[config.mk]
export PLATFORM = asap7
export DESIGN_NAME = rvx_core_load_sequencer_flat
export DESIGN_NICKNAME = d
export VERILOG_FILES = /design/src/rtl/rvx_core_load_sequencer_pkg.sv /design/src/rtl/rvx_core_load_sequencer_if.sv /design/src/rtl/rvx_core_load_merge.sv /design/src/rtl/rvx_core_load_sequencer.sv /design/src/flat_wrapper.sv
export SDC_FILE = /design/constraint.sdc
export NUM_CORES = 1
export LEC_CHECK = 0
export ABC_AREA = 1
export BUFFER_PORTS_ARGS = -buffer_cell BUFx2_ASAP7_75t_R
export CAP_MARGIN = 0
export CORE_AREA = 1 1 13.7 13.9
export CORNER = BC
export CTS_CLUSTER_DIAMETER = 15
export DETAILED_ROUTE_END_ITERATION = 8
export DIE_AREA = 0 0 14.7 14.9
export PLACE_DENSITY = 0.77
export RECOVER_POWER = 25
export SYNTH_ARGS = -nofsm -noshare
export SYNTH_HDL_FRONTEND = slang
export SYNTH_SLANG_ARGS = --single-unit
[constraint.sdc]
# times in ps, capacitances in fF
create_clock -name i_clock -period 511 [get_ports i_clock]
set_input_delay 51.1 -clock i_clock [delete_from_list [all_inputs] [get_ports i_clock]]
set_output_delay 51.1 -clock i_clock [all_outputs]
set_load 1 [all_outputs]
[src/rtl/rvx_core_load_sequencer_pkg.sv]
// Shared types and helpers for the load sequencer: state encoding, load size codes
// and the word-span / misalignment predicates.
package rvx_core_load_sequencer_pkg;

    typedef enum logic [2:0] {
        ST_IDLE     = 3'd0,
        ST_ISSUE_LO = 3'd1,
        ST_WAIT_LO  = 3'd2,
        ST_ISSUE_HI = 3'd3,
        ST_WAIT_HI  = 3'd4,
        ST_RESULT   = 3'd5
    } seq_state_e;

    localparam logic [1:0] SIZE_BYTE = 2'b00;
    localparam logic [1:0] SIZE_HALF = 2'b01;
    localparam logic [1:0] SIZE_WORD = 2'b10;

    // size code 2'b11 is treated as a word everywhere
    function automatic logic f_spans(input logic [1:0] off, input logic [1:0] size);
        return ((size == SIZE_HALF) && (off == 2'd3)) || (size[1] && (off != 2'd0));
    endfunction

    function automatic logic f_misaligned(input logic [1:0] off, input logic [1:0] size);
        return ((size == SIZE_HALF) && off[0]) || (size[1] && (off != 2'd0));
    endfunction

endpackage

[src/rtl/rvx_core_load_sequencer_if.sv]
// Load request / data bus / writeback bundle. The slave modport is the sequencer,
// the master modport is the surrounding core and memory.
interface rvx_core_load_sequencer_if;
    logic        load_request_valid;
    logic        load_request_ready;
    logic [31:0] load_address;
    logic [1:0]  load_size;
    logic        load_unsigned;
    logic        load_flush;
    logic [31:0] mem_address;
    logic        mem_read_request;
    logic        mem_read_ready;
    logic        mem_read_valid;
    logic [31:0] mem_read_data;
    logic        load_result_valid;
    logic [31:0] load_result_data;
    logic        load_misaligned;

    modport slave (
        input  load_request_valid, load_address, load_size, load_unsigned, load_flush,
        input  mem_read_ready, mem_read_valid, mem_read_data,
        output load_request_ready, mem_address, mem_read_request,
        output load_result_valid, load_result_data, load_misaligned
    );

    modport master (
        output load_request_valid, load_address, load_size, load_unsigned, load_flush,
        output mem_read_ready, mem_read_valid, mem_read_data,
        input  load_request_ready, mem_address, mem_read_request,
        input  load_result_valid, load_result_data, load_misaligned
    );
endinterface

[src/rtl/rvx_core_load_merge.sv]
// Combinational load alignment: shifts {hi,lo} right by the byte offset, then
// truncates and sign/zero-extends to the load size.
module rvx_core_load_merge
    import rvx_core_load_sequencer_pkg::*;
(
    input  logic [31:0] i_lo_word,
    input  logic [31:0] i_hi_word,
    input  logic [1:0]  i_offset,
    input  logic [1:0]  i_size,
    input  logic        i_unsigned,
    output logic [31:0] o_data
);
    logic [63:0] w_cat;
    logic [31:0] w_aligned;

    assign w_cat     = {i_hi_word, i_lo_word};
    assign w_aligned = 32'(w_cat >> {i_offset, 3'b000});

    always_comb begin
        o_data = w_aligned;
        case (i_size)
            SIZE_BYTE: o_data = {{24{~i_unsigned & w_aligned[7]}}, w_aligned[7:0]};
            SIZE_HALF: o_data = {{16{~i_unsigned & w_aligned[15]}}, w_aligned[15:0]};
            default:   o_data = w_aligned;
        endcase
    end
endmodule

[src/rtl/rvx_core_load_sequencer.sv]
// Load sequencer: one or two aligned bus reads per load, merged into a writeback result.
// RVX_MISALIGNED_LOAD_EN enables the two-read spanning path; otherwise misaligned loads trap.
//   state    | meaning
//   IDLE     | ready for a new load
//   ISSUE_LO | first word read requested
//   WAIT_LO  | waiting for first word data
//   ISSUE_HI | second (next word) read requested
//   WAIT_HI  | waiting for second word data
//   RESULT   | result or misaligned pulse for one cycle
module rvx_core_load_sequencer
    import rvx_core_load_sequencer_pkg::*;
(
    input  logic                    i_clock,
    input  logic                    i_reset_n,
    rvx_core_load_sequencer_if.slave io_bus
);
    seq_state_e  r_state;
    logic [31:0] r_addr;
    logic [1:0]  r_size;
    logic        r_unsigned;
    logic        r_drop;
    logic [31:0] r_lo;
    logic [31:0] r_hi;
    logic        r_mem_req;
    logic [31:0] r_mem_addr;
    logic        r_ready;
    logic        r_result_valid;
    logic [31:0] r_result_data;
    logic        r_misaligned;

    logic [31:0] w_lo_in;
    logic [31:0] w_hi_in;
    logic [31:0] w_merged;
    logic        w_spans;
    logic        w_mis_req;

`ifdef RVX_MISALIGNED_LOAD_EN
    assign w_spans   = f_spans(r_addr[1:0], r_size);
    assign w_mis_req = 1'b0;
`else
    assign w_spans   = 1'b0;
    assign w_mis_req = f_misaligned(io_bus.load_address[1:0], io_bus.load_size);
`endif

    // feed the bus data straight into the merge so the result registers on the data edge
    assign w_lo_in = (r_state == ST_WAIT_LO) ? io_bus.mem_read_data : r_lo;
    assign w_hi_in = (r_state == ST_WAIT_HI) ? io_bus.mem_read_data : r_hi;

    rvx_core_load_merge u_merge (
        .i_lo_word  (w_lo_in),
        .i_hi_word  (w_hi_in),
        .i_offset   (r_addr[1:0]),
        .i_size     (r_size),
        .i_unsigned (r_unsigned),
        .o_data     (w_merged)
    );

    always_ff @(posedge i_clock or negedge i_reset_n) begin
        if (!i_reset_n) begin
            r_state        <= ST_IDLE;
            r_addr         <= '0;
            r_size         <= '0;
            r_unsigned     <= 1'b0;
            r_drop         <= 1'b0;
            r_lo           <= '0;
            r_hi           <= '0;
            r_mem_req      <= 1'b0;
            r_mem_addr     <= '0;
            r_ready        <= 1'b1;
            r_result_valid <= 1'b0;
            r_result_data  <= '0;
            r_misaligned   <= 1'b0;
        end else begin
            r_result_valid <= 1'b0;
            r_misaligned   <= 1'b0;
            case (r_state)
                ST_IDLE: begin
                    if (io_bus.load_request_valid && !io_bus.load_flush) begin
                        r_addr     <= io_bus.load_address;
                        r_size     <= io_bus.load_size;
                        r_unsigned <= io_bus.load_unsigned;
                        r_drop     <= 1'b0;
                        r_hi       <= '0;
                        r_ready    <= 1'b0;
                        if (w_mis_req) begin
                            r_misaligned <= 1'b1;
                            r_state      <= ST_RESULT;
                        end else begin
                            r_mem_req  <= 1'b1;
                            r_mem_addr <= {io_bus.load_address[31:2], 2'b00};
                            r_state    <= ST_ISSUE_LO;
                        end
                    end
                end
                ST_ISSUE_LO, ST_ISSUE_HI: begin
                    if (io_bus.load_flush) begin
                        r_mem_req <= 1'b0;
                        r_ready   <= 1'b1;
                        r_state   <= ST_IDLE;
                    end else if (io_bus.mem_read_ready) begin
                        r_mem_req <= 1'b0;
                        r_state   <= (r_state == ST_ISSUE_LO) ? ST_WAIT_LO : ST_WAIT_HI;
                    end
                end
                ST_WAIT_LO, ST_WAIT_HI: begin
                    if (io_bus.mem_read_valid) begin
                        if (r_drop || io_bus.load_flush) begin
                            r_ready <= 1'b1;
                            r_state <= ST_IDLE;
                        end else if ((r_state == ST_WAIT_LO) && w_spans) begin
                            r_lo       <= io_bus.mem_read_data;
                            r_mem_req  <= 1'b1;
                            r_mem_addr <= {r_addr[31:2] + 30'd1, 2'b00};
                            r_state    <= ST_ISSUE_HI;
                        end else begin
                            r_result_valid <= 1'b1;
                            r_result_data  <= w_merged;
                            r_state        <= ST_RESULT;
                        end
                    end else if (io_bus.load_flush) begin
                        r_drop <= 1'b1;
                    end
                end
                ST_RESULT: begin
                    r_ready <= 1'b1;
                    r_state <= ST_IDLE;
                end
                default: begin
                    r_mem_req <= 1'b0;
                    r_ready   <= 1'b1;
                    r_state   <= ST_IDLE;
                end
            endcase
        end
    end

    // a flush masks the request and result in the same cycle it arrives
    assign io_bus.load_request_ready = r_ready;
    assign io_bus.mem_address        = r_mem_addr;
    assign io_bus.mem_read_request   = r_mem_req & ~io_bus.load_flush;
    assign io_bus.load_result_valid  = r_result_valid & ~io_bus.load_flush;
    assign io_bus.load_result_data   = r_result_data;
    assign io_bus.load_misaligned    = r_misaligned & ~io_bus.load_flush;
endmodule

[src/flat_wrapper.sv]
// flat-port wrapper written by rule: the top's interface ports become plain ports
module rvx_core_load_sequencer_flat import rvx_core_load_sequencer_pkg::*;
  (i_clock, i_reset_n, io_bus_load_request_valid, io_bus_load_address, io_bus_load_size, io_bus_load_unsigned, io_bus_load_flush, io_bus_mem_read_ready, io_bus_mem_read_valid, io_bus_mem_read_data, io_bus_load_request_ready, io_bus_mem_address, io_bus_mem_read_request, io_bus_load_result_valid, io_bus_load_result_data, io_bus_load_misaligned);
  rvx_core_load_sequencer_if io_bus_i ();
  input  logic i_clock;
  input  logic i_reset_n;
  input wire logic [$bits(io_bus_i.load_request_valid)-1:0] io_bus_load_request_valid;
  input wire logic [$bits(io_bus_i.load_address)-1:0] io_bus_load_address;
  input wire logic [$bits(io_bus_i.load_size)-1:0] io_bus_load_size;
  input wire logic [$bits(io_bus_i.load_unsigned)-1:0] io_bus_load_unsigned;
  input wire logic [$bits(io_bus_i.load_flush)-1:0] io_bus_load_flush;
  input wire logic [$bits(io_bus_i.mem_read_ready)-1:0] io_bus_mem_read_ready;
  input wire logic [$bits(io_bus_i.mem_read_valid)-1:0] io_bus_mem_read_valid;
  input wire logic [$bits(io_bus_i.mem_read_data)-1:0] io_bus_mem_read_data;
  output wire logic [$bits(io_bus_i.load_request_ready)-1:0] io_bus_load_request_ready;
  output wire logic [$bits(io_bus_i.mem_address)-1:0] io_bus_mem_address;
  output wire logic [$bits(io_bus_i.mem_read_request)-1:0] io_bus_mem_read_request;
  output wire logic [$bits(io_bus_i.load_result_valid)-1:0] io_bus_load_result_valid;
  output wire logic [$bits(io_bus_i.load_result_data)-1:0] io_bus_load_result_data;
  output wire logic [$bits(io_bus_i.load_misaligned)-1:0] io_bus_load_misaligned;
  assign io_bus_i.load_request_valid = io_bus_load_request_valid;
  assign io_bus_i.load_address = io_bus_load_address;
  assign io_bus_i.load_size = io_bus_load_size;
  assign io_bus_i.load_unsigned = io_bus_load_unsigned;
  assign io_bus_i.load_flush = io_bus_load_flush;
  assign io_bus_i.mem_read_ready = io_bus_mem_read_ready;
  assign io_bus_i.mem_read_valid = io_bus_mem_read_valid;
  assign io_bus_i.mem_read_data = io_bus_mem_read_data;
  assign io_bus_load_request_ready = io_bus_i.load_request_ready;
  assign io_bus_mem_address = io_bus_i.mem_address;
  assign io_bus_mem_read_request = io_bus_i.mem_read_request;
  assign io_bus_load_result_valid = io_bus_i.load_result_valid;
  assign io_bus_load_result_data = io_bus_i.load_result_data;
  assign io_bus_load_misaligned = io_bus_i.load_misaligned;
  rvx_core_load_sequencer u_core (.i_clock(i_clock), .i_reset_n(i_reset_n), .io_bus(io_bus_i));
endmodule
[asap7_excerpts/config.mk]
# Some lines of asap7/config.mk
# A value set with ?= is a default, which the design's own settings replace.
export DONT_USE_CELLS          = *x1p*_ASAP7* *xp*_ASAP7*
export DONT_USE_CELLS          += SDF* ICG*
export IO_PLACER_H             ?= M4
export IO_PLACER_V             ?= M5
export PLACE_DENSITY ?= 0.60
export MIN_ROUTING_LAYER       ?= M2
export MIN_CLK_ROUTING_LAYER   ?= M4
export MAX_ROUTING_LAYER       ?= M7
[asap7_excerpts/tech.lef]
# Some lines of asap7/lef/asap7_tech_1x_201209.lef
LAYER M2
  TYPE ROUTING ;
  DIRECTION HORIZONTAL ;
  WIDTH 0.018 ;
  PITCH 0.045 0.036 ;
END M2
LAYER M3
  TYPE ROUTING ;
  DIRECTION VERTICAL ;
  PITCH 0.036 ;
  WIDTH 0.018 ;
END M3
LAYER M4
  TYPE ROUTING ;
  DIRECTION HORIZONTAL ;
  PITCH 0.048 ;
  WIDTH 0.024 ;
END M4
LAYER M5
  TYPE ROUTING ;
  DIRECTION VERTICAL ;
  PITCH 0.048 ;
  WIDTH 0.024 ;
END M5
LAYER M6
  TYPE ROUTING ;
  DIRECTION HORIZONTAL ;
  PITCH 0.064 ;
  WIDTH 0.032 ;
END M6
LAYER M7
  TYPE ROUTING ;
  DIRECTION VERTICAL ;
  PITCH 0.064 ;
  WIDTH 0.032 ;
  TYPE ROUTING ;
  DIRECTION VERTICAL ;
END M7
# Some lines of asap7/lef/asap7sc7p5t_28_R_1x_220121a.lef
SITE asap7sc7p5t
  CLASS CORE ;
  SIZE 0.054 BY 0.270 ;
END asap7sc7p5t
[asap7_excerpts/setRC.tcl]
# Some lines of asap7/setRC.tcl
# kohm/um and fF/um, for estimates until the routed wires are extracted.
set_layer_rc -layer M2 -resistance 4.62311E-02 -capacitance 1.84542E-01
set_layer_rc -layer M3 -resistance 3.63251E-02 -capacitance 1.53955E-01
set_layer_rc -layer M4 -resistance 2.03083E-02 -capacitance 1.89434E-01
set_layer_rc -layer M5 -resistance 1.93005E-02 -capacitance 1.71593E-01
set_layer_rc -layer M6 -resistance 1.18619E-02 -capacitance 1.76146E-01
set_layer_rc -layer M7 -resistance 1.25311E-02 -capacitance 1.47030E-01
set_wire_rc -signal -resistance 3.23151E-02 -capacitance 1.73323E-01
set_wire_rc -clock -resistance 5.13971E-02 -capacitance 1.44549E-01
[asap7_excerpts/cells.lib]
/* Parts of the Liberty data used for synthesis and timing (excerpt, values as in the source). It
   holds, for a selection of cell families, the type with the most instances after synthesis (run
   1). Some cells of the worst setup path after synthesis (run 1) are included. Delay tables are
   given for some arcs of that path, cut to the rows and columns near its slews and loads. Units and
   nominal conditions, the same in each file, are given once. Everything else is left out. */
/* asap7/lib/NLDM/asap7sc7p5t_AO_RVT_FF_nldm_211120.lib.gz */
library (asap7sc7p5t_AO_RVT_FF_nldm_211120) {
  delay_model : table_lookup;
  capacitive_load_unit (1,ff);
  leakage_power_unit : "1pW";
  time_unit : "1ps";
  voltage_unit : "1V";
  input_threshold_pct_fall : 50;
  input_threshold_pct_rise : 50;
  nom_temperature : 0;
  nom_voltage : 0.77;
  output_threshold_pct_fall : 50;
  output_threshold_pct_rise : 50;
  slew_lower_threshold_pct_fall : 10;
  slew_lower_threshold_pct_rise : 10;
  slew_upper_threshold_pct_fall : 90;
  slew_upper_threshold_pct_rise : 90;
  operating_conditions (PVT_0P77V_0C) {
    process : 1;
    temperature : 0;
    voltage : 0.77;
  }
  lu_table_template (delay_template_7x7_x1) {
    variable_1 : input_net_transition;
    variable_2 : total_output_net_capacitance;
  }
  cell (AOI21x1_ASAP7_75t_R) {
    area : 0.11664;
    leakage_power () {
      value : 80.7926;
    }
    pin (Y) {
      direction : output;
      function : "(!A1 * !B) + (!A2 * !B)";
      timing () {
        related_pin : "A2";
        timing_sense : negative_unate;
        timing_type : combinational;
        cell_rise (delay_template_7x7_x1) {
          index_1 ("10, 20");
          index_2 ("0.36, 0.72");
          values ( \
            "7.76555, 8.77546", \
            "9.39493, 10.5845" \
          );
        }
      }
    }
    pin (A1) {
      direction : input;
      capacitance : 1.23979;
    }
    pin (A2) {
      direction : input;
      capacitance : 1.08977;
    }
    pin (B) {
      direction : input;
      capacitance : 1.24162;
    }
  }
}
/* asap7/lib/NLDM/asap7sc7p5t_INVBUF_RVT_FF_nldm_220122.lib.gz */
library (asap7sc7p5t_INVBUF_RVT_FF_nldm_211120) {
  lu_table_template (delay_template_7x7_x1) {
    variable_1 : input_net_transition;
    variable_2 : total_output_net_capacitance;
  }
  cell (BUFx6f_ASAP7_75t_R) {
    area : 0.1458;
    pin (Y) {
      direction : output;
      function : "A";
      timing () {
        related_pin : "A";
        timing_sense : positive_unate;
        timing_type : combinational;
        cell_fall (delay_template_7x7_x1) {
          index_1 ("20, 40");
          index_2 ("2.88, 5.76, 11.52, 23.04");
          values ( \
            "16.4406, 18.0847, 20.795, 25.6444", \
            "20.8547, 22.59, 25.426, 30.38" \
          );
        }
      }
    }
    pin (A) {
      direction : input;
      capacitance : 1.33316;
    }
  }
  cell (INVx1_ASAP7_75t_R) {
    area : 0.04374;
    leakage_power () {
      value : 32.6162;
    }
    pin (Y) {
      direction : output;
      function : "!A";
    }
    pin (A) {
      direction : input;
      capacitance : 0.683716;
    }
  }
}
/* asap7/lib/NLDM/asap7sc7p5t_OA_RVT_FF_nldm_211120.lib.gz */
library (asap7sc7p5t_OA_RVT_FF_nldm_211120) {
  lu_table_template (delay_template_7x7_x1) {
    variable_1 : input_net_transition;
    variable_2 : total_output_net_capacitance;
  }
  cell (OAI21x1_ASAP7_75t_R) {
    area : 0.11664;
    pin (Y) {
      direction : output;
      function : "(!A1 * !A2) + (!B)";
      timing () {
        related_pin : "A2";
        timing_sense : negative_unate;
        timing_type : combinational;
        cell_rise (delay_template_7x7_x1) {
          index_1 ("20, 40");
          index_2 ("1.44, 2.88, 5.76");
          values ( \
            "12.7978, 16.8088, 24.1873", \
            "15.9262, 20.5735, 28.794" \
          );
        }
      }
    }
    pin (A1) {
      direction : input;
      capacitance : 1.23921;
    }
    pin (A2) {
      direction : input;
      capacitance : 1.07892;
    }
    pin (B) {
      direction : input;
      capacitance : 1.37889;
    }
  }
}
/* asap7/lib/NLDM/asap7sc7p5t_SIMPLE_RVT_FF_nldm_211120.lib.gz */
library (asap7sc7p5t_SIMPLE_RVT_FF_nldm_250407) {
  lu_table_template (delay_template_7x7) {
    variable_1 : input_net_transition;
    variable_2 : total_output_net_capacitance;
  }
  cell (AND2x2_ASAP7_75t_R) {
    area : 0.08748;
    cell_leakage_power : 91.3895;
    leakage_power () {
      value : 91.3895;
    }
    pin (Y) {
      direction : output;
      function : "(A * B)";
    }
    pin (A) {
      direction : input;
      capacitance : 0.565527;
    }
    pin (B) {
      direction : input;
      capacitance : 0.577011;
    }
  }
  cell (NOR2x1_ASAP7_75t_R) {
    area : 0.08748;
    cell_leakage_power : 45.8729;
    leakage_power () {
      value : 45.8729;
    }
    pin (Y) {
      direction : output;
      function : "(!A * !B)";
    }
    pin (A) {
      direction : input;
      capacitance : 1.08944;
    }
    pin (B) {
      direction : input;
      capacitance : 1.10419;
    }
  }
  cell (NOR2x2_ASAP7_75t_R) {
    area : 0.1458;
    pin (Y) {
      direction : output;
      function : "(!A * !B)";
      timing () {
        related_pin : "B";
        timing_sense : negative_unate;
        timing_type : combinational;
        cell_fall (delay_template_7x7) {
          index_1 ("10, 20, 40");
          index_2 ("5.76, 11.52, 23.04");
          values ( \
            "12.7118, 19.545, 33.0224", \
            "15.7468, 22.679, 36.2024", \
            "20.1329, 28.7236, 42.6161" \
          );
        }
      }
    }
    pin (A) {
      direction : input;
      capacitance : 2.10831;
    }
    pin (B) {
      direction : input;
      capacitance : 2.22658;
    }
  }
}
/* asap7/lib/NLDM/asap7sc7p5t_SEQ_RVT_FF_nldm_220123.lib */
library (asap7sc7p5t_SEQ_RVT_FF_nldm_220123) {
  lu_table_template (delay_template_7x7) {
    variable_1 : input_net_transition;
    variable_2 : total_output_net_capacitance;
  }
  cell (DFFASRHQNx1_ASAP7_75t_R) {
    area : 0.37908;
    leakage_power () {
      value : 190.671;
    }
    pin (QN) {
      direction : output;
      function : "IQN";
      timing () {
        related_pin : "CLK";
        timing_sense : non_unate;
        timing_type : rising_edge;
        cell_fall (delay_template_7x7) {
          index_1 ("5, 10, 20");
          index_2 ("2.88, 5.76");
          values ( \
            "46.7566, 56.3899", \
            "48.2945, 57.9249", \
            "51.0991, 60.73" \
          );
        }
      }
    }
    pin (CLK) {
      direction : input;
      capacitance : 0.503152;
    }
    pin (D) {
      direction : input;
      capacitance : 0.623429;
    }
    pin (RESETN) {
      direction : input;
      capacitance : 0.802909;
    }
    pin (SETN) {
      direction : input;
      capacitance : 1.16446;
    }
    ff (IQN,IQNN) {
      clear : "!SETN";
      clocked_on : "CLK";
      next_state : "!D";
      preset : "!RESETN";
    }
  }
}
Word level (Yosys, flattened, before mapping)

Cells that the tools add are included.

$add $sub $neg: 0
Multiply operators: 0
Div/mod/pow operators: 0
Magnitude comparators: 0
Equal/unequal tests: 15
Shifts and indexed selects: 1
Muxes and demuxes: 29
Bitwise operators: 10
Reductions and logical operators: 20

Operators with widths:

| cell                                                                    | count |
|---|---|
| 32-bit two-way mux                                                      | 2 |
| 32-bit case mux with 2 select lines                                     | 1 |
| 64-bit by 5-bit right shift with 32-bit output                          | 1 |
| 3-bit two-way mux                                                       | 7 |
| 1-bit two-way mux                                                       | 15 |
| 4-bit AND reduction                                                     | 3 |
| 2-bit inequality test, second input constant                            | 5 |
| 3-bit case mux with 3 select lines                                      | 1 |
| 3-bit AND reduction                                                     | 3 |
| 3-bit by 2-bit == test with 1-bit output, second input constant         | 2 |
| 3-bit == test, second input constant                                    | 2 |
| 1-bit case mux with 3 select lines                                      | 2 |
| 1-bit AND                                                               | 5 |
| 1-bit NOT                                                               | 5 |
| 2-bit by 1-bit == test with 1-bit output, second input constant         | 2 |
| 2-bit by 1-bit inequality test with 1-bit output, second input constant | 2 |
| 2-bit nonzero test                                                      | 2 |
| 2-bit OR reduction                                                      | 2 |
| 3-bit by 1-bit == test with 1-bit output, second input constant         | 1 |
| 1-bit logical AND                                                       | 3 |
| 3-bit zero test                                                         | 1 |
| 3-bit inequality test, second input constant                            | 1 |
| 3-bit OR reduction                                                      | 1 |
| 2-bit zero test                                                         | 1 |
| 4 further kinds                                                         | 5 |

Bits in registers: 75
Bits in latches: 0
Memory bits (writable): 0
Bits in read-only memories: 0
Input port bits: 73
Memories kept: 0

Depth between registers and ports, before layout

Gate-level depths: netlist (run 1).

Word-level depth: 6
Gate-level depth with buffers: 10
Depth with buffers taken out: 8

Hierarchy

A second synthesis (run 1) with hierarchy kept.

Cell total of the unflattened synthesis: 725
Area total of the unflattened synthesis: 86.518 sq um

By module, submodules not included:

| module                  | instances | cells an instance | area an instance (sq um) |
|---|---|---|---|
| rvx_core_load_sequencer | 1         | 498               | 65.712 |
| rvx_core_load_merge     | 1         | 227               | 20.806 |

Least setup slack after synthesis (run 1)

Ideal clock, no wire load.

Path type: register -> register
From: register u_core.r_state[0]
To: register u_core.r_result_data[21], in the netlist u_core.io_bus.load_result_data[21]
Arrival: 202.4 ps
Required time: 495.9 ps
Path slack: 293.5 ps
Cell stages (with the launch flop): 9
Period minus slack after synthesis: 217.5 ps
Cells stage by stage: DFFASRHQNx1 -> NAND2x2 -> NOR2x2 -> OAI21x1 -> NOR3x2 -> NAND2x2 -> NOR2x2 -> BUFx6f -> AOI21x1

Cells in the longest elaborated chain, start to end: 5
Elaborated cells on any way between the ends: 10
Those cells by class: eq/ne: 2; shift: 1; mux: 3; bitwise: 2; reduce/logical: 2

RTL lines:

| item                                                                             | RTL line                                                                                    | text |
|---|---|---|
| from (decl)                                                                      | rvx_core_load_sequencer.sv:17                                                               | `seq_state_e r_state;` |
| from (signal assigned)                                                           | rvx_core_load_sequencer.sv:102                                                              | `r_state <= (r_state == ST_ISSUE_LO) ? ST_WAIT_LO : ST_WAIT_HI;` |
| 3-bit by 2-bit == test with 1-bit output / 3-bit == test (equally long branches) | rvx_core_load_sequencer.sv:46, rvx_core_load_sequencer.sv:76, rvx_core_load_sequencer.sv:47 |  |
| 32-bit two-way mux, on equally long branches                                     | rvx_core_load_sequencer.sv:46, rvx_core_load_sequencer.sv:47                                |  |
| 64-bit by 5-bit right shift with 32-bit output                                   | rvx_core_load_merge.sv:17                                                                   | `assign w_aligned = 32'(w_cat >> {i_offset, 3'b000});` |
| 1-bit AND, on equally long branches                                              | rvx_core_load_merge.sv:23, rvx_core_load_merge.sv:22                                        |  |
| 32-bit case mux with 2 select lines                                              | rvx_core_load_merge.sv:21                                                                   | `case (i_size)` |
| to (signal assigned)                                                             | rvx_core_load_sequencer.sv:117                                                              | `r_result_data <= w_merged;` |
| to (decl)                                                                        | rvx_core_load_sequencer.sv:28                                                               | `logic [31:0] r_result_data;` |

Several ways; a longest one is shown, not always the timed one.
A chain may end at the register's enable or synchronous reset.

Worst setup path in the final report (run 1)

From: register u_core.r_state[0]
To: register u_core.r_result_data[28], in the netlist u_core.io_bus.load_result_data[28]

Same word-level chain as after synthesis.

Cells and area after synthesis (run 1), for the excerpt's cell types

Instances and area:

| cell                          | count | total area (sq um) |
|---|---|---|
| NOR2x1                        | 101   | 8.835 |
| INVx1                         | 79    | 3.455 |
| DFFASRHQNx1                   | 75    | 28.431 |
| AOI21x1                       | 71    | 8.281 |
| AND2x2                        | 42    | 3.674 |
| OAI21x1                       | 25    | 2.916 |
| BUFx6f                        | 5     | 0.729 |
| NOR2x2                        | 2     | 0.292 |
| types not in the excerpt (19) | 152   | 14.565 |
| all cells                     | 552   | 71.180 |

Cell delays on the worst setup path before layout (run 1)

Ideal clock, no wire load.

Path type: register -> register
Launch clock arrival: 0.0 ps

Arcs:

| cell        | timing arc | transitions | input transition (ps) | output load (fF) | arc delay (ps) | arrival at the output (ps) |
|---|---|---|---|---|---|---|
| DFFASRHQNx1 | CLK->QN    | rise->fall  | 0.0                   | 5.29             | 53.3           | 53.3 |
| NAND2x2     | B->Y       | fall->rise  | 38.2                  | 4.77             | 20.5           | 73.8 |
| NOR2x2      | B->Y       | rise->fall  | 25.0                  | 6.31             | 17.6           | 91.3 |
| OAI21x1     | A2->Y      | fall->rise  | 21.4                  | 5.72             | 24.4           | 115.7 |
| NOR3x2      | A->Y       | rise->fall  | 39.5                  | 5.45             | 20.8           | 136.5 |
| NAND2x2     | A->Y       | fall->rise  | 25.1                  | 3.55             | 16.9           | 153.4 |
| NOR2x2      | B->Y       | rise->fall  | 19.5                  | 7.87             | 18.1           | 171.6 |
| BUFx6f      | A->Y       | fall->fall  | 25.5                  | 10.90            | 21.8           | 193.3 |
| AOI21x1     | A2->Y      | fall->rise  | 13.1                  | 0.62             | 9.1            | 202.4 |

Arrival: 202.4 ps
Required time: 495.9 ps
Path slack: 293.5 ps

==> summary.md, run 1 <==
| Metric | Value |
|---|---|
| M4 wire len | 191 microns |
| Max IR drop VDD | 3.50 mV |
| Core ar. | 160 sq um |
| Count leader, synth | NOR2x1 |
| Leakage | 41.8 nW |
| CP Launch Type | flip-flop |
| Library cells used by synthesis | 27 |
| GP Congestion | 0.584 |
| Crit Path Max Fanout | 42 |
| CP endpoint kind | flip-flop |
| PortBufs | 138 |
| Peak Freq | 3050 MHz |
| H-tree depth | 3 |
| Top-area cell type share of the netlist area | 39.9% |
| Total number of vias | 5,201 |
| Seq/Total Area, Yosys | 39.9% |
| # placed instances | 831 |
| Largest net degree at the start of global routing | 62 |
| PD cells | 15,300 nW/um^2 |
| Wl on M2 | 577 microns |
| Max Cap Viol | 0 |
| Cells after Synth | 552 |
| Synth warn | 1 |
| Synthesis-to-finish area growth | 21.8% |
| Hold wc startpoint | io_bus_load_address[4] |
| Setup Slack @ Placement | 189 ps |
| R2R depth | 7 |
| Crit path from | u_core.r_state[0] |
| Clk buf depth | 2 |
| Final slew viol count | 0 |
| Drt pass-1 iters | 3 |
| DPL Wire Length | 1220 microns |
| Non-Filler Instances | 847 |
| TritonCTS Buffers | 9 |
| Seq cells post-synth | 75 |
| Die H | 14.9 microns |
| R2R Path Start | u_core.r_state[0] |
| CTS root buffer | BUFx4 |
| Die X | 14.7 microns |
| Vias in the first global route | 4,895 |
| DRT Wirelength | 1510 microns |
| Post-route ant nets | 0 |
| Arr. time, crit path | 361 ps |
| Clock-pin slew on the worst setup and hold paths | 19 ps |
| Global-route wire length before repair | 2440 microns |
| Clock latency on the worst-skew pair | 48 ps |
| Min-Delay Path Depth | 3 |
| Post-cts resize count | 0 |
| Mapped Area | 71.2 sq um |
| I/O pin total | 141 |
| DRC Markers | 0 |
| Ratio of cells with drive above 1 in the final layout | 30.4% |
| Top cells by area, synth | DFFASRHQNx1 40%, NOR2x1 12%, AOI21x1 12% |
| Highest metal used | M5 |
| First DRT Iteration DRCs | 68 |
| Slew margin rel. | 45.1% |
| Synth cell count leaders | 101 x NOR2x1, 79 x INVx1, 75 x DFFASRHQNx1, 71 x AOI21x1, 42 x AND2x2 |
| Slew of the pin with the lowest slew margin | 176 ps |
| Status | complete, no violations |
| Setup WS post-layout | 183 ps |
| Worst Path Required | 544 ps |
| Setup_tns | 0 ps |
| ANT cells | 0 |
| Die Area | 219 sq um |
| Initial Utilization | 44.4% |
| Final Hold Viols | 0 |
| Setup violators final | 0 |
| Cell taking the most area after synthesis | DFFASRHQNx1 |
| Tmin final | 328 ps |
| CTS tree | built |
| Total Routing Usage GR | 8.64% |
| Async SR Flop Fraction | 100% |
| Min-delay worst type | in2reg |
| Final clock skew | 3.09 ps |
| Routed length per instance | 1.79 microns |
| Postcts setup bufs | 0 |
| Avg Cell Area, Syn | 0.129 sq um |
| Overflow after GRT | 0 |
| Setup CP Type | reg2reg |
| Unrepaired setup endpoints after global routing | false |
| Final period utilization | 64.2% |
| Sinks on Clock Net | 75 |
| WL M3 | 687 microns |
| Most used DFF post-synth | DFFASRHQNx1 |
| Vias per std cell | 6.14 |
| Site Rows | 47 |
| # hold bufs at CTS | 0 |
| Fin nets | 821 |
-- critical path, cell delays in order (launching register included) --
cell	delay (ps)
DFFASRHQNx1	61
NAND2x2	22
NOR2x2	27
OAI21x1	32
NOR3x2	66
NAND2x2	38
NOR2x2	37
AOI21x1	16
-- layer usage --
| metal | up-vias | global-route usage (%) |
|---|---|---|
| M1 | 2048 | - |
| M5 | 0 | 2.90 |
| M6 | 0 | 0 |
| M3 | 330 | 15.7 |
| M4 | 71 | 3.11 |
| M2 | 2752 | 21.0 |
| M7 | - | 0 |
-- per-stage QoR --
stage	util [%]	cell area, sq um	total power, W	hold slack [ps]
after floorplan	-	74.5	0.00101	25.3
after global placement	52.9	84.9	0.00116	38.8
after detailed placement	52.9	84.9	0.00118	39.4
after CTS	54.1	86.7	0.00133	11.9
after global routing	54.1	86.7	0.00138	9.61
final	54.1	86.7	0.00133	13.9
-- final cells by class --
type,count,area [sq um]
tie,77,3.37
multi-input combinational,362,36.3
sequential,75,28.4
timing repair buffer,142,10.5
tap,94,2.74
fill,820,73.7
clock inverter,4,0.379
inverter,81,3.57
clock buffer,12,1.46
-- power breakdown --
group	total (W)	internal, W	switching (W)
registers	0.000460	0.000372	0.0000882
logic	0.000707	0.000308	0.000400
clock network	0.000159	0.0000765	0.0000829
total	0.00133	0.000756	0.000571
-- state kept, by name, indices dropped and copies added, names as in the netlist --
| signal | count |
|---|---|
| u_core.io_bus.load_result_data | 32 |
| u_core.io_bus.mem_address | 30 |
| u_core.r_state | 3 |
| u_core.r_addr | 2 |
| u_core.r_size | 2 |
| u_core.io_bus.load_request_ready | 1 |
| u_core.r_drop | 1 |
| u_core.r_mem_req | 1 |
| u_core.r_misaligned | 1 |
| u_core.r_result_valid | 1 |
| u_core.r_unsigned | 1 |
-- cells in the final DEF, fill, tap and decap left out --
master / synthesis / routed
AND2x2: 42 / 42
AND3x1: 3 / 3
AO21x1: 40 / 40
AO22x1: 7 / 7
AOI211x1: 1 / 1
AOI21x1: 71 / 71
BUFx12: 0 / 2
BUFx2: 21 / 140
BUFx3: 5 / 2
BUFx4: 0 / 9
BUFx6f: 5 / 1
DFFASRHQNx1: 75 / 75
INVx1: 79 / 79
INVx2: 2 / 2
INVx3: 0 / 1
INVx5: 0 / 3
NAND2x1: 33 / 33
NAND2x2: 2 / 2
NAND3x1: 1 / 1
NOR2x1: 101 / 101
NOR2x2: 2 / 2
NOR3x1: 8 / 8
NOR3x2: 1 / 1
OA21x2: 21 / 21
OAI21x1: 25 / 25
OR2x2: 1 / 1
OR3x1: 2 / 2
OR4x1: 1 / 1
TIEHIx1: 1 / 75
TIELOx1: 1 / 2
-- path summary, 6_finish.rpt --
check / slack, ps / to
max: 183 / u_core.io_bus.load_result_data[28]
min: 14 / u_core.io_bus.mem_address[4]
max reg2reg: 183 / u_core.io_bus.load_result_data[28]
min reg2reg: 39 / u_core.io_bus.mem_address[26]
max in group asynchronous: 345 / u_core.io_bus.load_request_ready
min in group asynchronous: 27 / u_core.io_bus.load_result_data[26]
-- logic make-up after synthesis --
group | count (synthesis) | share of synthesized area (%)
simple gates | 197 | 25.8
compound gates | 165 | 25.2
buf+inv | 113 | 8.97
flops | 75 | 39.9
other cells | 2 | 0.123
(Power assumes the default switching activity.)
==> run 2: changes to the inputs <==
PLACE_DENSITY = 0.79   (was 0.77)
clock period = 275 ps   (was 511 ps; I/O delays follow)
==> summary.md, run 2 (synthesis gave the netlist of run 1 again) <==
| Metric | Value |
|---|---|
| Status | finished with violations |
| Failing checks | negative hold slack |
| Crit-path max cell delay | 60 ps (-6 ps) |
| Total Routing Usage GR | 8.50% (-0.14 points) |
| Overflow after GRT | 0 (unchanged) |
| Slew margin rel. | 53.1% (+8.0 points) |
| Max IR drop VDD | 7.03 mV (+100%) |
| Largest net degree at the start of global routing | 43 (-31%) |
| Leakage | 45.4 nW (+8.6%) |
| I/O pin total | 141 (unchanged) |
| DRT Wirelength | 1500 microns (-0.86%) |
| Site Rows | 47 (unchanged) |
| Die Area | 219 sq um (unchanged) |
| Max Cap Viol | 0 (unchanged) |
| Arr. time, crit path | 274 ps (-87 ps) |
| Most frequent cells in the layout | 191 x BUFx2, 101 x NOR2x1, 79 x INVx1 |
| DPL Wire Length | 1180 microns (-3.7%) |
| Worst Path Required | 309 ps (-235 ps) |
| Fillcell total | 837 (+2.1%) |
| Sinks on Clock Net | 75 (unchanged) |
| Clk buf depth | 2 (unchanged) |
| CP Launch Type | flip-flop |
| Max FFs per register | 32 (unchanged) |
| PortBufs | 138 (unchanged) |
| First DRT Iteration DRCs | 103 (+51%) |
| Synthesis-to-finish area growth | 28.9% |
| TritonCTS Buffers | 9 (unchanged) |
| Worst path cell trace | NAND2x2 -> NOR2x2 -> OAI21x1 -> NOR3x2 -> NAND2x2 -> NOR2x2 -> AOI21x1 |
| PD cells | 26,800 nW/um^2 (+75%) |
| Final slew viol count | 0 (unchanged) |
| Total number of vias | 5,379 (+3.4%) |
| Clock latency on the worst-skew pair | 48 ps (about the same) |
| Setup_tns | 0 ps (unchanged) |
| DRC Markers | 0 (unchanged) |
| Fin util | 57.2% (+3.2 points) |
| Wl on M2 | 606 microns (+5.0%) |
| Global-route wire length before repair | 2400 microns (-1.7%) |
| Vias per std cell | 5.92 (-3.6%) |
| Min Hold Slack | -0.268 ps (-14.2 ps) |
| M4 wire len | 171 microns (-10%) |
| # hold bufs at CTS | 45 (+45) |
| Setup violators final | 0 (unchanged) |
| Crit Path Max Fanout | 19 (-55%) |
| H-tree depth | 3 (unchanged) |
| Drt pass-1 iters | 2 (-1) |
| Final period utilization | 87.4% (+23 points) |
| Peak Freq | 4160 MHz (+37%) |
| Power Total | 0.00246 W (+85%) |
| GP Congestion | 0.553 (-5.2%) |
| CP endpoint kind | flip-flop |
| Slowest CP cell | DFFASRHQNx1 |
| Post-cts resize count | 0 (unchanged) |
| Final clock skew | 3.34 ps (+0.256 ps) |
| Core ar. | 160 sq um (unchanged) |
| Fin nets | 883 (+7.6%) |
| Vias in the first global route | 5,008 (+2.3%) |
| Routed length per instance | 1.65 microns (-7.6%) |
| Initial Utilization | 44.4% (unchanged) |
| Die H | 14.9 microns (unchanged) |
| Tmin final | 240 ps (-87.8 ps) |
| Min-delay worst type | in2async |
| Setup CP Type | reg2reg |
| CTS root buffer | BUFx4 |
| Post-route ant nets | 0 (unchanged) |
| Clock-pin slew on the worst setup and hold paths | 20 ps (about the same) |
| CTS tree | built |
| Unrepaired setup endpoints after global routing | false |
| Ratio of cells with drive above 1 in the final layout | 35.7% (+5.3 points) |
| Slew of the pin with the lowest slew margin | 150 ps (-25.5 ps) |
| WL M3 | 658 microns (-4.2%) |
| Postcts setup bufs | 0 (unchanged) |
| Die X | 14.7 microns (unchanged) |
| ANT cells | 0 (unchanged) |
| Final Hold Viols | 1 (+1) |
| Commonest non-fill, non-tap cell in the layout | BUFx2 |
## run 2: changes by cell type in the layout (fill, tap and decap cells not counted), moves of 2 or more
| cell | previous run | this run |
|---|---|---|
| BUFx3 | 2 | 9 |
| BUFx6f | 1 | 5 |
| BUFx12 | 2 | 0 |
| INVx5 | 3 | 1 |
| BUFx2 | 140 | 191 |
## run 2: path summary, 6_finish.rpt
| path | to | cells after the start | slack [ps] | startpoint |
|---|---|---|---|---|
| min reg2reg | u_core.io_bus.mem_address[7] | 1 | 39 | u_core.io_bus.mem_address[7] |
| min | u_core.io_bus.load_result_data[25] | 2 | -0.3 | i_reset_n |
| max in group asynchronous | u_core.io_bus.mem_address[15] | 3 | 179 | i_reset_n |
| max reg2reg | u_core.io_bus.load_result_data[24] | 7 | 35 | u_core.r_state[0] |
| max | u_core.io_bus.load_result_data[24] | 7 | 35 | u_core.r_state[0] |
| min in group i_clock | u_core.io_bus.mem_address[16] | 4 | 1 | io_bus_load_address[16] |
## run 2: metrics by stage
step                      worst slack (ps)  std cells  area (sq um)
after global routing                  25.3        909          91.8
final                                 34.7        909          91.8
after global placement                44.7        843          86.2
after floorplan                       57.5        627          74.5
after CTS                             37.9        904          91.5
after detailed placement              41.6        843          86.2
## run 2: power breakdown
group,switching (W),internal (W),leakage (nW)
Combinational,0.000770,0.000592,35.4
Sequential,0.000141,0.000690,8.83
Clock,0.000166,0.0000999,1.18
Total,0.00108,0.00138,45.4
## run 2: metal layers
metal  vias to the layer above  global-route usage [%]  part of all wire [%]
M1                        2172                       -                     -
M2                        2827                    21.3                    40
M3                         311                    14.8                    44
M4                          69                    2.90                    11
M5                           0                    3.14                   4.3
M6                           0                       0                     0
M7                           -                       0                     0
## run 2: layout make-up
type                       instances  area [sq um]  share of cell area, %
timing repair buffer             204          15.4                   16.7
tie                               77          3.37                   3.67
multi-input combinational        362          36.3                   39.5
clock inverter                     6          1.01                   1.10
tap                               94          2.74                   2.99
inverter                          81          3.57                   3.89
sequential                        75          28.4                   31.0
clock buffer                      10         0.991                   1.08
## run 2: worst max-delay path: cells and delay by family, from the launching register on
kind,cells,cell delay [ps]
DFF,1,60
and+or+nand+nor,5,111
AOI/OAI and AO/OA,2,46
==> run 3: changes to the inputs <==
CORE_AREA = 1 1 13.1 13.3   (was 1 1 13.7 13.9)
DIE_AREA = 0 0 14.1 14.3   (was 0 0 14.7 14.9)
PLACE_DENSITY = 0.85   (was 0.79)
==> summary.md, run 3 (synthesis gave the netlist of run 1 again) <==
| Metric | Value |
|---|---|
| Leakage | 44.4 nW (-2.3%) |
| Switching share of power | 43.3% (-0.44 points) |
| Area post-placement | 85.6 sq um (-0.71%) |
| Crit Path Max Fanout | 44 (+25) |
| Ratio of cells with drive above 1 in the final layout | 34.8% (-0.88 points) |
| Total number of vias | 5,426 (+0.87%) |
| Slew margin rel. | 71.3% (+18 points) |
| R2R depth | 8 (+1) |
| Critical path depth in cells | 8 (+1) |
| Drt pass-1 iters | 3 (+1) |
| Most frequent CP cell | NOR2x1 |
| ANT cells | 0 (unchanged) |
| Seq pwr share | 34.1% (+0.3 points) |
| Min-delay worst type | in2reg |
| Crit-path max cell delay | 70 ps (+10 ps) |
| Status | complete, no violations |
| Reg-to-Reg End | u_core.io_bus.mem_address[10] |
| NetSw | 0.00106 W (-1.1%) |
| DRC Markers | 0 (unchanged) |
| Max FFs per register | 32 (unchanged) |
| Max IR drop VDD | 5.44 mV (-23%) |
| Setup CP Type | reg2reg |
| First DRT Iteration DRCs | 138 (+34%) |
| PortBufs | 138 (unchanged) |
| Initial Utilization | 48.7% (+4.3 points) |
| Largest net degree at the start of global routing | 45 (+4.7%) |
| Vias per std cell | 6.07 (+2.6%) |
| Min-Delay Path Depth | 4 |
| Total internal power | 0.00139 W (+0.72%) |
| Core ar. | 146 sq um (-8.8%) |
| Post-route cell area | 90.3 sq um (-1.6%) |
| Site Rows | 45 (-4.3%) |
| Peak Freq | 3840 MHz (-7.6%) |
| Power Total | 0.00246 W (about the same) |
| Final period utilization | 94.6% (+7.2 points) |
| Hold EP | u_core.io_bus.mem_address[23] |
| Commonest non-fill, non-tap cell in the layout | BUFx2 |
| I/O pin total | 141 (unchanged) |
| Clk buf depth | 2 (unchanged) |
| Clock latency on the worst-skew pair | 47 ps (about the same) |
| Global-route wire length before repair | 2470 microns (+2.9%) |
| Arr. time, crit path | 292 ps (+18 ps) |
| Post-route ant nets | 0 (unchanged) |
| Most frequent cells in the layout | 183 x BUFx2, 101 x NOR2x1, 79 x INVx1 |
| Hold wc startpoint | io_bus_load_address[23] |
| H-tree depth | 3 (unchanged) |
| Max Cap Viol | 0 (unchanged) |
| Clock Power Share | 11.0% (+0.2 points) |
| Die H | 14.3 microns (-4.0%) |
| Routed length per instance | 1.70 microns (+2.8%) |
| GP Congestion | 0.599 (+8.4%) |
| Final Hold Viols | 0 (-1) |
| Die X | 14.1 microns (-4.1%) |
| CTS tree | built |
| Final slew viol count | 0 (unchanged) |
| Worst path cell trace | INVx2 -> NOR2x1 -> AND3x1 -> INVx1 -> OR2x2 -> BUFx6f -> NOR2x1 -> AOI21x1 |
| R2R setup slack | 15 ps (-20 ps) |
| Vias in the first global route | 5,162 (+3.1%) |
| Sinks on Clock Net | 75 (unchanged) |
| Fin nets | 872 (-1.2%) |
| Final clock skew | 3.54 ps (+0.194 ps) |
| TritonCTS Buffers | 9 (unchanged) |
| Synthesis-to-finish area growth | 26.8% |
| Total Routing Usage GR | 9.44% (+0.94 points) |
| CP bufs+invs | 3 (+3) |
| Tmin final | 260 ps (+19.8 ps) |
| CTS root buffer | BUFx4 |
| CP endpoint kind | flip-flop |
| Clock-pin slew on the worst setup and hold paths | 19 ps (about the same) |
| Unrepaired setup endpoints after global routing | false |
| Logic gate share of total power | 54.9% (-0.5 points) |
| R2R Path Start | u_core.r_state[1] |
| Setup_tns | 0 ps (unchanged) |
| DRT Wirelength | 1520 microns (+1.1%) |
| Die Area | 202 sq um (-7.9%) |
| Worst Path Required | 307 ps (-2 ps) |
| Crit path max-delay family | simple AND/OR/NAND/NOR gates |
| DPL Wire Length | 1220 microns (+3.4%) |
| Overflow after GRT | 0 (unchanged) |
| PD cells | 27,200 nW/um^2 (+1.6%) |
| CP Launch Type | flip-flop |
| Slowest CP cell | DFFASRHQNx1 |
| Slew of the pin with the lowest slew margin | 91.9 ps (-58.3 ps) |
| Setup violators final | 0 (unchanged) |
run 3: cell types whose count changed in the layout (fill, tap and decap cells not counted):
cell	previous run	this run
INVx4	1	2
CKINVDCx6p67	1	0
BUFx2	191	183
BUFx6f	5	2
BUFx12	0	1
CKINVDCx5p33	1	0
run 3: per-layer routing:
metal,GRT usage (%),wire (microns),part of all wire [%],up-vias
M1,-,-,-,2150
M2,22.0,551,36,2873
M3,18.1,720,47,326
M4,2.98,177,12,75
M5,3.32,69,4.5,2
M6,0,0,0,0
M7,0,0,0,-
run 3: worst max path at each step:
| stage | start | endpoint | slack, ps |
|---|---|---|---|
| floorplan | u_core.r_state[0] | u_core.io_bus.load_result_data[21] | 58 |
| detailed placement | u_core.r_state[1] | u_core.io_bus.mem_address[10] | 33 |
| finish | u_core.r_state[1] | u_core.io_bus.mem_address[10] | 15 |
| CTS | u_core.r_state[1] | u_core.io_bus.mem_address[10] | 27 |
| global route | u_core.r_state[1] | u_core.io_bus.mem_address[10] | 12 |
| global placement | u_core.r_state[1] | u_core.io_bus.mem_address[17] | 40 |
run 3: final cells by class:
type / instances / area (sq um)
Tie cell: 77 / 3.37
Clock inverter: 5 / 0.423
Tap cell: 90 / 2.62
Inverter: 81 / 3.57
Timing Repair Buffer: 193 / 14.3
Fill cell: 761 / 56.0
Clock buffer: 11 / 1.22
Multi-Input combinational cell: 362 / 36.3
Sequential cell: 75 / 28.4
run 3: per-stage QoR:
stage / instances / util (%) / hold WS (ps) / setup WS (ps)
floorplan: 627 / - / 1.71 / 57.5
global placement: 836 / 58.5 / 39.0 / 39.6
finish: 894 / 61.7 / 3.03 / 14.9
detailed placement: 836 / 58.5 / 39.5 / 32.6
CTS: 889 / 61.5 / 0.810 / 27.4
global route: 894 / 61.7 / 0.0208 / 12.3
run 3: power groups by stage:
| stage | Clock [W] | Sequential [W] | Combinational, W |
|---|---|---|---|
| 6_report | 0.000270 | 0.000838 | 0.00135 |
| 5_1_grt | 0.000283 | 0.000850 | 0.00142 |
| 4_1_cts | 0.000272 | 0.000839 | 0.00135 |
| 3_5_place_dp | 0 | 0.000852 | 0.00133 |
| 3_3_place_gp | 0 | 0.000846 | 0.00131 |
| 2_1_floorplan | 0 | 0.000815 | 0.00106 |
run 3: what timing repair did:
item,4_1_cts,5_1_grt
setup buffers,0,0
hold buffers,37,5
hold endpoints to repair,61,5
gates resized for setup,0,0
run 3: worst register-to-register path: cells and delay by family, from the launching register on:
family	cells	stage delay, ps
AO/OA/AOI/OAI	1	12
buffers and inverters	3	55
flip-flops	1	70
AND/OR/NAND/NOR	4	107
